## src/rtl/gcd_pkg.sv

```systemverilog
// Shared definitions for the GCD command sequencer: FSM states, command
// opcodes and the single-byte error reply.
package gcd_pkg;

  typedef enum logic [2:0] {
    IDLE,
    LOAD,
    START,
    WAIT,
    SEND,
    ERR
  } seqStateT;

  localparam logic [7:0] OP_LOAD_A = 8'h01;
  localparam logic [7:0] OP_LOAD_B = 8'h02;
  localparam logic [7:0] OP_RUN    = 8'h03;
  localparam logic [7:0] OP_STATUS = 8'h04;
  localparam logic [7:0] ERR_CODE  = 8'hEE;

endpackage

```

## src/rtl/gcd_tx_serializer.sv

```systemverilog
// Byte serializer: captures up to WIDTH/8 bytes (right-aligned in loadData)
// and streams them MSB first over a valid/ready handshake.
module gcd_tx_serializer #(
  parameter int WIDTH = 32,
  parameter int CNT_W = $clog2(WIDTH / 8 + 1)
) (
  input  logic             clk,
  input  logic             reset,
  input  logic             load,
  input  logic [WIDTH-1:0] loadData,
  input  logic [CNT_W-1:0] loadCount,
  input  logic             txReady,
  output logic [7:0]       txData,
  output logic             txValid,
  output logic             lastXfer
);

  localparam int NBYTES = WIDTH / 8;

  logic [WIDTH-1:0] shiftReg;
  logic [CNT_W-1:0] remaining;

  // Left-align the payload on load so the first byte is always the top byte;
  // shift out one byte per accepted transfer.
  always_ff @(posedge clk or negedge reset) begin
    if (!reset) begin
      shiftReg  <= '0;
      remaining <= '0;
    end else if (load) begin
      shiftReg  <= loadData << (8 * (NBYTES - int'(loadCount)));
      remaining <= loadCount;
    end else if (txValid && txReady) begin
      shiftReg  <= shiftReg << 8;
      remaining <= remaining - CNT_W'(1);
    end
  end

  assign txData   = shiftReg[WIDTH-1 -: 8];
  assign txValid  = (remaining != '0);
  assign lastXfer = txValid && txReady && (remaining == CNT_W'(1));

endmodule

```

## src/rtl/gcd_command_sequencer.sv

```systemverilog
// UART-style command front end for a GCD engine: loads operands byte-wise,
// launches the engine (or short-circuits zero operands), and returns the
// result, a status byte or an error code through a shared serializer.
module gcd_command_sequencer
  import gcd_pkg::*;
#(
  parameter int WIDTH          = 32,
  parameter int TIMEOUT_CYCLES = 120000
) (
  input  logic             clk,
  input  logic             reset,
  input  logic [7:0]       rx_data,
  input  logic             rx_valid,
  output logic [7:0]       tx_data,
  output logic             tx_valid,
  input  logic             tx_ready,
  output logic [WIDTH-1:0] gcd_a,
  output logic [WIDTH-1:0] gcd_b,
  output logic             gcd_start,
  input  logic             gcd_done,
  input  logic [WIDTH-1:0] gcd_result,
  output logic             busy
);

  localparam int NBYTES = WIDTH / 8;
  localparam int CNT_W  = $clog2(NBYTES + 1);
  localparam int TO_W   = $clog2(TIMEOUT_CYCLES + 1);

  seqStateT         state;
  seqStateT         stateNext;
  logic [WIDTH-1:0] opA;
  logic [WIDTH-1:0] opB;
  logic             aLoaded;
  logic             bLoaded;
  logic             timeoutFlag;
  logic             overrunFlag;
  logic             loadTargetB;
  logic             statusSend;
  logic [CNT_W-1:0] byteCnt;
  logic [WIDTH-1:0] loadShift;
  logic [WIDTH-1:0] loadShiftNext;
  logic [TO_W-1:0]  timeoutCnt;

  logic             serLoad;
  logic [WIDTH-1:0] serData;
  logic [CNT_W-1:0] serCount;
  logic             serLast;
  logic             startLoad;
  logic             shiftIn;
  logic             commit;
  logic             abortLoad;
  logic             rxDrop;
  logic             clearStatus;
  logic [7:0]       statusByte;

  assign loadShiftNext = (loadShift << 8) | WIDTH'(rx_data);
  assign statusByte    = {4'b0000, bLoaded, aLoaded, timeoutFlag, overrunFlag};
  assign rxDrop        = rx_valid && (state inside {START, WAIT, SEND, ERR});
  assign clearStatus   = (state == SEND) && statusSend && serLast;

  // Next-state decode and the one-cycle control strobes for the datapath.
  always_comb begin
    stateNext = state;
    serLoad   = 1'b0;
    serData   = '0;
    serCount  = '0;
    startLoad = 1'b0;
    shiftIn   = 1'b0;
    commit    = 1'b0;
    abortLoad = 1'b0;
    case (state)
      IDLE: begin
        if (rx_valid) begin
          case (rx_data)
            OP_LOAD_A, OP_LOAD_B: begin
              startLoad = 1'b1;
              stateNext = LOAD;
            end
            OP_RUN: begin
              if (!aLoaded || !bLoaded) begin
                serLoad   = 1'b1;
                serData   = WIDTH'(ERR_CODE);
                serCount  = CNT_W'(1);
                stateNext = ERR;
              end else if (opA == '0 || opB == '0) begin
                // gcd(x,0)=x, and gcd(0,0) is reported as 0.
                serLoad   = 1'b1;
                serData   = opA | opB;
                serCount  = CNT_W'(NBYTES);
                stateNext = SEND;
              end else begin
                stateNext = START;
              end
            end
            OP_STATUS: begin
              serLoad   = 1'b1;
              serData   = WIDTH'(statusByte);
              serCount  = CNT_W'(1);
              stateNext = SEND;
            end
            default: begin
              serLoad   = 1'b1;
              serData   = WIDTH'(ERR_CODE);
              serCount  = CNT_W'(1);
              stateNext = ERR;
            end
          endcase
        end
      end
      LOAD: begin
        if (rx_valid) begin
          shiftIn = 1'b1;
          if (byteCnt == CNT_W'(NBYTES - 1)) begin
            commit    = 1'b1;
            stateNext = IDLE;
          end
        end else if (timeoutCnt == TO_W'(TIMEOUT_CYCLES - 1)) begin
          abortLoad = 1'b1;
          stateNext = IDLE;
        end
      end
      START: stateNext = WAIT;
      WAIT: begin
        if (gcd_done) begin
          serLoad   = 1'b1;
          serData   = gcd_result;
          serCount  = CNT_W'(NBYTES);
          stateNext = SEND;
        end
      end
      SEND, ERR: begin
        if (serLast) stateNext = IDLE;
      end
      default: stateNext = IDLE;
    endcase
  end

  // FSM state register.
  always_ff @(posedge clk or negedge reset) begin
    if (!reset) state <= IDLE;
    else        state <= stateNext;
  end

  // Operand assembly: byte counter, shift register and inter-byte timer.
  always_ff @(posedge clk or negedge reset) begin
    if (!reset) begin
      loadTargetB <= 1'b0;
      byteCnt     <= '0;
      loadShift   <= '0;
      timeoutCnt  <= '0;
    end else if (startLoad) begin
      loadTargetB <= (rx_data == OP_LOAD_B);
      byteCnt     <= '0;
      loadShift   <= '0;
      timeoutCnt  <= '0;
    end else if (shiftIn) begin
      loadShift   <= loadShiftNext;
      byteCnt     <= byteCnt + CNT_W'(1);
      timeoutCnt  <= '0;
    end else if (state == LOAD) begin
      timeoutCnt  <= timeoutCnt + TO_W'(1);
    end
  end

  // Holding registers change only on a complete load, never on abort or RUN.
  always_ff @(posedge clk or negedge reset) begin
    if (!reset) begin
      opA     <= '0;
      opB     <= '0;
      aLoaded <= 1'b0;
      bLoaded <= 1'b0;
    end else if (commit) begin
      if (loadTargetB) begin
        opB     <= loadShiftNext;
        bLoaded <= 1'b1;
      end else begin
        opA     <= loadShiftNext;
        aLoaded <= 1'b1;
      end
    end
  end

  // Sticky error flags; a new event in the clearing cycle wins over the clear.
  always_ff @(posedge clk or negedge reset) begin
    if (!reset) begin
      timeoutFlag <= 1'b0;
      overrunFlag <= 1'b0;
      statusSend  <= 1'b0;
    end else begin
      if (abortLoad)        timeoutFlag <= 1'b1;
      else if (clearStatus) timeoutFlag <= 1'b0;
      if (rxDrop)           overrunFlag <= 1'b1;
      else if (clearStatus) overrunFlag <= 1'b0;
      if (state == IDLE && rx_valid) statusSend <= (rx_data == OP_STATUS);
    end
  end

  gcd_tx_serializer #(
    .WIDTH (WIDTH),
    .CNT_W (CNT_W)
  ) txSer (
    .clk       (clk),
    .reset     (reset),
    .load      (serLoad),
    .loadData  (serData),
    .loadCount (serCount),
    .txReady   (tx_ready),
    .txData    (tx_data),
    .txValid   (tx_valid),
    .lastXfer  (serLast)
  );

  assign gcd_a     = opA;
  assign gcd_b     = opB;
  assign gcd_start = (state == START);
  assign busy      = (state != IDLE);

endmodule
```

## config.mk

```make
export PLATFORM = ihp-sg13g2
export DESIGN_NAME = gcd_command_sequencer
export DESIGN_NICKNAME = d
export VERILOG_FILES = /design/src/rtl/gcd_pkg.sv /design/src/rtl/gcd_tx_serializer.sv /design/src/rtl/gcd_command_sequencer.sv
export SDC_FILE = /design/constraint.sdc
export NUM_CORES = 1
export LEC_CHECK = 0
export BUFFER_PORTS_ARGS = -buffer_cell sg13g2_buf_2
export CORE_UTILIZATION = 55
export DETAILED_ROUTE_END_ITERATION = 16
export PLACE_DENSITY = 0.8
export SLEW_MARGIN = 25
export SYNTH_ARGS = -nofsm -noshare
export SYNTH_HDL_FRONTEND = slang
export SYNTH_SLANG_ARGS = --single-unit
```

## constraint.sdc

```tcl
create_clock -name clk -period 3.1 [get_ports clk]
set_input_delay 0.31 -clock clk [delete_from_list [all_inputs] [get_ports clk]]
set_output_delay 0.31 -clock clk [all_outputs]
set_load 0.01 [all_outputs]
```

==> out/qor.yml, run 1 <==
cts_max_level: 5
drv_slew: 0
place_hpwl_um: 22900
cts_repair_resize_count: 0
setup_slack_ns: 0.848
firstDrtPassIters: 5
io_buffers: 119
worst_pin_slew_ns: 0.558
fmax_mhz: 444
outcome: "finished with violations"
setup_violations: 0
worst-setup-path-type: "flop to flop"
cp_max_fo: 7
ys_seq_area_frac: 0.569
taps: 0
ys.flop_type: "dfrbpq_1"
antenna_cells: 0
fin_tns_setup_ns: 0
violations: "fanout limit"
r2r_end: "gcd_b[7]"
placed_cells_incl_taps: 821
routed_via_density: 6.88
crit_required_ns: 3.34
clock-sinks: 152
finalWirelength_um: 29800
die_w_um: 189
ys_warn_count: 1
r2r-start: "state[2]"
p_per_area_nw_per_um2: 478
final_period_minus_worst_setup_slack_ns: 2.25
clkTransAtPathRegs_ns: 0.02
wl_metal3_um: 12900
io_pins: 120
postSynthAreaPerCell_um2: 18.9
area.growth.synth_to_final_pct: 19.9
holdCritStartpoint: "rx_data[3]"
rsz0062_at_grt: "no"
final_nets: 917
antenna_found_initial: 0
ant_nets: 0
netlist_area_um2: 13100
peakVddDrop_mv: 7.10
fillers: 1013
synth-seq-cells: 152
vias: 6042
dpl_cell_area_um2: 14100
synth_cell_type_count: 32
num_rows: 40
die_area_um2: 35800
final_cell_mix: "152 x dfrbpq_1, 121 x buf_2, 69 x mux2_1"
place_congestion: 0.599
grt_pass1_vias: 6288
root_buffer: "buf_8"
period_share: 0.726
syn_nets: 739
crit_path_start_kind: "flop"
cts_hold_buf: 0
min_path_type: "input port to flop"
syn_inst: 694
cp-end-kind: "flop"
drc: 0
r2r.worst_path.cells: 8
cts_tree: "done"
finish.utilization: 0.676
hold_viol: 0
max-slew-margin-rel: 0.777
drive_gt1_frac: 0.198
wl_metal4_um: 1900
finalClockSkew_ns: 0.00818
wl_per_cell_um: 33.9
worstSkewPairLatency_ns: 0.37
die_h_um: 189
stdcell_count: 878
cts_setup_buffers: 0
fanout_violations: 1
p_leak_nw: 599
r2r_slack_ns: 0.85
hold_end: "gcd_b[3]"
post-place-ws_ns: 0.988
fin_area_um2: 15700
drt-metal2-wl_um: 14900
grt_max_degree: 17
maxCapViolations: 0
gr-total-overflow: 0
hold_path_depth: 2
core_area_um2: 23200
worstPathArrival_ns: 2.50
drtIter0Drc: 393
final_common_cell: "dfrbpq_1"
cts_buffers: 49
clockBufferDepth: 3
grt_pass1_wl_um: 45200
start_util: 0.564
grt_usage: 0.111
metrics by stage:
step	power [mW]	hold WS, ns
detailed placement	5.29	0.283
CTS	7.50	0.142
floorplan	4.65	0.261
global route	7.79	0.142
finish	7.51	0.162
global placement	5.23	0.276
per-layer routing:
metal	vias to the layer above	part of all wire	track usage
Metal2	2880	0.50	0.278
Metal4	3	0.064	0.0121
Metal5	-	0.00030	0
Metal3	239	0.43	0.168
Metal1	2920	-	-
registers in the layout, summed over array words and instances, names as in the netlist, 3 cells and up:
name,flops
txSer.remaining,3
txSer.shiftReg,32
gcd_a,32
gcd_b,32
loadShift,24
byteCnt,3
timeoutCnt,17
state,3
worst max-delay path by stage:
stage	startpoint	end	slack (ns)
floorplan	rx_data[5]	txSer.shiftReg[27]	1.53
global placement	rx_data[5]	timeoutCnt[2]	1.10
detailed placement	state[2]	gcd_b[7]	0.99
CTS	state[2]	gcd_a[24]	0.89
global route	state[2]	gcd_a[24]	0.70
finish	state[2]	gcd_b[7]	0.85
report_power, final:
part | switching [mW] | internal [mW]
logic | 0.790 | 0.665
registers | 0.362 | 3.49
clock network | 0.664 | 1.54
total | 1.82 | 5.69
worst max-delay path, stage by stage, from the launching register on:
cell,delay [ns]
dfrbpq_1,0.23
nor2_1,0.23
nand3_1,0.37
nor2_1,0.19
nand3b_1,0.32
buf_1,0.27
buf_4,0.15
buf_1,0.18
mux2_1,0.18
area by class of cell:
| type | count | area (µm²) | area share |
|---|---|---|---|
| Sequential cell | 152 | 7450 | 0.475 |
| Multi-Input combinational cell | 442 | 4900 | 0.312 |
| Timing Repair Buffer | 185 | 1570 | 0.100 |
| Clock buffer | 49 | 1500 | 0.0958 |
| Inverter | 42 | 229 | 0.0146 |
| Clock inverter | 8 | 43.5 | 0.00277 |
cell families after synthesis:
| group | count (synthesis) | synth area share |
|---|---|---|
| muxes | 69 | 0.0956 |
| xor gates and xnor gates | 15 | 0.0166 |
| AOI/OAI and AO/OA | 146 | 0.112 |
| and+or+nand+nor | 212 | 0.150 |
| buffers and inverters | 100 | 0.0568 |
| DFF | 152 | 0.569 |
synthesized netlist by cell type, types with 4 or more instances:
library cell	number	area (µm²)
nand2b_1	8	72.6
inv_1	42	229
mux2_1	69	1250
a21oi_1	33	299
buf_2	13	118
nor2_1	25	181
and2_1	7	63.5
dfrbpq_1	152	7450
a21o_1	4	50.8
or2_1	35	318
a221oi_1	7	102
nor4_1	21	229
or3_1	8	102
or4_1	4	58.1
buf_1	39	283
xor2_1	6	87.1
a22oi_1	52	564
xnor2_1	9	131
nand4_1	7	76.2
o21ai_1	50	454
and3_1	4	50.8
nor3_1	7	63.5
nand3_1	11	99.8
nand2_1	58	421
and4_1	5	72.6
nand3b_1	6	76.2
Power figures use the tool's default switching activity.
==> inputs of run 2 (changes only) <==
Settings changed: ABC_AREA set to 1.
Clock period 3.1 ns to 2.18 ns, I/O delays scaled along.
==> run 2 against run 1 <==
The flow still finishes with violations (fanout limit). Die area grew 0.30%. Total power grew 40%. First-iteration DRC count grew 18%. Sequential cell count is the same. Synthesized cell count grew 26%. Via count grew 12%. Combinational power grew 43%. Hold slack lost 0.11 ns. Cell count grew 25%. Synthesized area grew 0.36%. Critical path type unchanged. Largest cell class unchanged.
==> out/qor.yml, run 2 <==
hold_viol: 0  # unchanged
stdcell_count: 1094  # +25%
cts_max_level: 5  # unchanged
firstDrtPassIters: 4  # -1
area.growth.synth_to_final_pct: 22.6
p_total_mw: 10.5  # +40%
clkTransAtPathRegs_ns: 0.03  # about the same
root_buffer: "buf_8"
ys_seq_area_frac: 0.567  # -0.00206
cp_max_fo: 7  # unchanged
setup_slack_ns: 0.320  # -0.528 ns
synth_cell_type_count: 27  # -16%
cp-end-kind: "flop"
p_per_area_nw_per_um2: 651  # +36%
fillers: 1081  # +6.7%
ys.flop_type: "dfrbpq_1"
period_share: 0.853  # +0.127
cts_buffers: 49  # unchanged
setup_violations: 0  # unchanged
fanout_violations: 1  # unchanged
start_util: 0.564  # about the same
grt_pass1_wl_um: 45900  # +1.7%
worstPathArrival_ns: 2.09  # -0.41 ns
p_leak_nw: 567  # -5.4%
fin_area_um2: 16100  # +2.6%
cts_repair_resize_count: 0  # unchanged
crit_path_start_kind: "flop"
cts_setup_buffers: 0  # unchanged
io_pins: 120  # unchanged
routed_via_density: 6.19  # -10%
worst-setup-path-type: "flop to flop"
peakVddDrop_mv: 11.9  # +68%
synth_area_leaders: "dfrbpq_1 57%, o21ai_1 9.7%, nand2_1 9.3%, inv_1 5.9%, nor2_1 4.1%"
wl_per_cell_um: 27.2  # -20%
syn_inst: 873  # +26%
drive_gt1_frac: 0.168  # -0.0300
taps: 0  # unchanged
fmax_mhz: 538  # +21%
grt_max_degree: 17  # unchanged
finish.utilization: 0.691  # +0.0154
final_cell_mix: "168 x nand2_1, 152 x dfrbpq_1, 150 x inv_1"
die_area_um2: 35900  # +0.30%
synth_top_area_share: 0.567  # -0.00206
rsz0062_at_grt: "no"
hold_ws_ns: 0.0504  # -0.111 ns
clockBufferDepth: 3  # unchanged
place_congestion: 0.523  # -13%
place_hpwl_um: 23300  # +1.7%
violations: "fanout limit"
max-slew-margin-rel: 0.852  # +0.0742
synth_top_area_cell: "dfrbpq_1"
fin_tns_setup_ns: 0  # unchanged
dpl_cell_area_um2: 14600  # +2.9%
final_common_cell: "nand2_1"
final_period_minus_worst_setup_slack_ns: 1.86  # -0.392 ns
netlist_area_um2: 13100  # +0.36%
cts_hold_buf: 0  # unchanged
maxCapViolations: 0  # unchanged
ys_warn_count: 1  # unchanged
ys_top_cells_by_count: "168 x nand2_1, 152 x dfrbpq_1, 142 x inv_1"
gr-total-overflow: 0  # unchanged
clock-sinks: 152  # unchanged
syn_nets: 918  # +24%
drc: 0  # unchanged
finalClockSkew_ns: 0.00637  # -0.00181 ns
antenna_cells: 0  # unchanged
grt_usage: 0.111  # about the same
final_nets: 1133  # +24%
ant_nets: 0  # unchanged
io_buffers: 119  # unchanged
placed_cells_incl_taps: 1037  # +26%
drtIter0Drc: 464  # +18%
crit_required_ns: 2.41  # -0.93 ns
die_h_um: 190  # +0.15%
postSynthAreaPerCell_um2: 15.0  # -20%
die_w_um: 190  # +0.15%
worst_pin_slew_ns: 0.372  # -0.186 ns
outcome: "finished with violations"
drv_slew: 0  # unchanged
core_area_um2: 23300  # +0.31%
synth-seq-cells: 152  # unchanged
cts_tree: "done"
antenna_found_initial: 0  # unchanged
min_path_type: "input port to flop"
worstSkewPairLatency_ns: 0.37  # about the same
finalWirelength_um: 29800  # about the same
post-place-ws_ns: 0.283  # -0.705 ns
vias: 6772  # +12%
num_rows: 40  # unchanged
synth_most_common_cell: "nand2_1"
grt_pass1_vias: 6763  # +7.6%
run 2: critical path: stages (launching register included):
cell	delay, ns
dfrbpq_1	0.22
nor2_1	0.08
nand3_1	0.10
nor2_1	0.09
nand3_1	0.14
nor2_1	0.10
nor2_1	0.09
nand2_1	0.05
nand3_1	0.14
nand3_1	0.14
inv_1	0.15
buf_1	0.15
nor2_1	0.14
nand2_1	0.09
o21ai_1	0.05
run 2: power by group:
group	internal, mW	switching (mW)
Sequential	4.91	0.353
Clock	2.18	0.957
Combinational	0.741	1.34
Total	7.84	2.65
run 2: path summary, 6_finish.rpt:
kind                                    startpoint                 end  slack [ns]  depth (start not counted)
worst min-delay path                    rx_data[1]         loadTargetB        0.05                          3
min in group asynchronous                    reset  txSer.shiftReg[21]        0.12                          1
max in group asynchronous                    reset  txSer.shiftReg[11]        1.30                          4
worst max register to register           gcd_a[21]   txSer.shiftReg[3]        0.32                         14
worst max-delay path                     gcd_a[21]   txSer.shiftReg[3]        0.32                         14
worst min register to register  txSer.shiftReg[30]  txSer.shiftReg[30]        0.29                          2
run 2: cell families (layout without fill, tap and decap cells):
logic type / count (synthesis) / after routing / share of synthesized area
xor gates and xnor gates: 2 / 2 / 0.00221
and+or+nand+nor: 335 / 335 / 0.204
AOI/OAI and AO/OA: 197 / 197 / 0.142
buffers and inverters: 187 / 408 / 0.0854
DFF: 152 / 152 / 0.567
run 2: metal layers:
layer   wire length (µm)  track usage  up-vias
Metal5                 4            0        -
Metal4              1490      0.00224        2
Metal3             13600        0.177      274
Metal2             14600        0.275     3104
Metal1                 -            -     3392
run 2: final cells by class:
class	count	area [µm²]	share of cell area
inverter	144	787	0.0489
multi-input combinational	534	4570	0.284
timing repair buffer	207	1750	0.109
clock inverter	8	43.5	0.00270
sequential	152	7450	0.462
clock buffer	49	1500	0.0934
==> inputs of run 3 (changes only) <==
Settings changed: PLACE_DENSITY 0.8 to 0.91.
==> run 3 against run 2 <==
The flow still finishes with violations (fanout limit). Utilization decreased by 0.25 points. First-iteration DRC count increased by 35%. Global-route usage increased by 0.34 points. Hold slack improved by 0.011 ns. Setup slack got worse by 0.12 ns. Highest routed layer unchanged. Cell count decreased by 0.73%. Cell area decreased by 0.36%. Via count increased by 3.1%. Register-to-register slack got worse by 0.12 ns. Maximum frequency decreased by 6.0%. Largest power group unchanged. Wire length increased by 3.9%.
==> out/qor.yml, run 3 (same netlist as run 2, synthesis figures left out) <==
drc: 0  # unchanged
cp_max_fo: 8  # +1
setup_slack_ns: 0.202  # -0.119 ns
vias: 6983  # +3.1%
final_nets: 1125  # -0.71%
antenna_cells: 0  # unchanged
root_buffer: "buf_8"
r2r_end: "txSer.shiftReg[29]"
die_area_um2: 35900  # unchanged
crit_required_ns: 2.42  # about the same
cts_tree: "done"
routed_via_density: 6.43  # +3.9%
r2r.worst_path.cells: 14  # unchanged
critical_path_buf_inv_count: 2  # unchanged
maxCapViolations: 0  # unchanged
violations: "fanout limit"
cp_cell_sequence: "nor2_1, nand3_1, nor2_1, nand3_1, nor2_1, nor2_1, nand2_1, nand3_1, nand3_1, buf_1, buf_1, nand2_1, nor2_1, a21oi_1"
fanout_violations: 1  # unchanged
finalWirelength_um: 30900  # +3.9%
min_path_type: "input port to flop"
post-place-ws_ns: 0.314  # +0.0309 ns
cts_setup_buffers: 0  # unchanged
firstDrtPassIters: 5  # +1
rsz0062_at_grt: "no"
cts_max_level: 5  # unchanged
crit_top_cell: "nor2_1"
io_pins: 120  # unchanged
fmax_mhz: 505  # -6.0%
outcome: "finished with violations"
drive_gt1_frac: 0.169  # +0.00124
grt_pass1_vias: 6786  # +0.34%
start_util: 0.564  # unchanged
cts_hold_buf: 0  # unchanged
io_buffers: 119  # unchanged
r2r-start: "gcd_a[20]"
period_share: 0.907  # +0.0545
cts_repair_resize_count: 0  # unchanged
crit_path_start_kind: "flop"
startpoint: "gcd_a[20]"
num_rows: 40  # unchanged
finalClockSkew_ns: 0.00796  # +0.00159 ns
cp-end-kind: "flop"
grt_max_degree: 17  # unchanged
taps: 0  # unchanged
clock-sinks: 152  # unchanged
worstSkewPairLatency_ns: 0.37  # about the same
core_area_um2: 23300  # unchanged
cp_num_cells: 14  # unchanged
cts_buffers: 49  # unchanged
die_h_um: 190  # unchanged
worst_pin_slew_ns: 0.335  # -0.0369 ns
hold_viol: 0  # unchanged
final_cell_mix: "168 x nand2_1, 152 x dfrbpq_1, 150 x inv_1"
area.growth.synth_to_final_pct: 22.1
ant_nets: 0  # unchanged
drtIter0Drc: 626  # +35%
clkTransAtPathRegs_ns: 0.03  # about the same
final_period_minus_worst_setup_slack_ns: 1.98  # +0.119 ns
endpoint: "txSer.shiftReg[29]"
place_hpwl_um: 22500  # -3.3%
grt_usage: 0.114  # +0.00342
setup_violations: 0  # unchanged
gr-total-overflow: 0  # unchanged
fillers: 1012  # -6.4%
final_common_cell: "nand2_1"
cpPeakStageDelay_ns: 0.22  # about the same
crit_family: "simple AND/OR/NAND/NOR gates"
max-slew-margin-rel: 0.866  # +0.0147
seqCellArea_um2: 7450  # unchanged
antenna_found_initial: 0  # unchanged
place_congestion: 0.520  # -0.57%
drv_slew: 0  # unchanged
p_leak_nw: 584  # +2.9%
worstPathArrival_ns: 2.22  # +0.13 ns
p_per_area_nw_per_um2: 659  # +1.2%
cp_slowest_cell: "buf_1"
peakVddDrop_mv: 6.42  # -46%
grt_pass1_wl_um: 47000  # +2.4%
worst-setup-path-type: "flop to flop"
clockBufferDepth: 3  # unchanged
wl_per_cell_um: 28.5  # +4.6%
die_w_um: 190  # unchanged
fin_tns_setup_ns: 0  # unchanged
r2r_slack_ns: 0.20  # -0.12 ns
multi_input_area_um2: 4570  # unchanged
finish.utilization: 0.689  # -0.00249
[run 3: final cells by class]
cell class	count	share of cell area
clock buffer	49	0.0938
clock inverter	8	0.00271
inverter	144	0.0491
multi-input combinational	534	0.285
sequential	152	0.464
timing repair buffer	199	0.105
[run 3: per-stage QoR]
stage	instances	area, µm²	total power, mW	hold slack [ns]
after floorplan	873	13100	6.47	0.264
after global placement	1029	14500	7.22	0.278
after detailed placement	1029	14500	7.31	0.283
after CTS	1086	16000	10.5	0.0358
after global routing	1086	16000	11.0	0.0526
final	1086	16000	10.6	0.0612
[run 3: worst min-delay path: stages]
cell,delay [ns]
buf_2,0.05
a22oi_1,0.06
nand2_1,0.04
[run 3: routing by layer]
layer / global-route usage / vias to the layer above / wire (µm)
Metal1: - / 3361 / -
Metal2: 0.287 / 3246 / 15100
Metal3: 0.177 / 366 / 13600
Metal4: 0.00658 / 10 / 2140
Metal5: 0 / - / 75
[run 3: worst min-delay path by stage]
stage | endpoint | start | cells past startpoint
after floorplan | txSer.shiftReg[26] | txSer.shiftReg[26] | 2
after global placement | loadShift[11] | loadShift[11] | 2
after detailed placement | txSer.shiftReg[7] | txSer.shiftReg[7] | 2
after CTS | txSer.shiftReg[7] | gcd_result[7] | 3
after global routing | overrunFlag | rx_valid | 3
final | txSer.shiftReg[7] | gcd_result[7] | 3
[run 3: report_power, final]
part,internal (mW),switching (mW),total (mW)
clock network,2.18,0.972,3.16
logic,0.746,1.39,2.14
registers,4.91,0.367,5.28
total,7.84,2.73,10.6
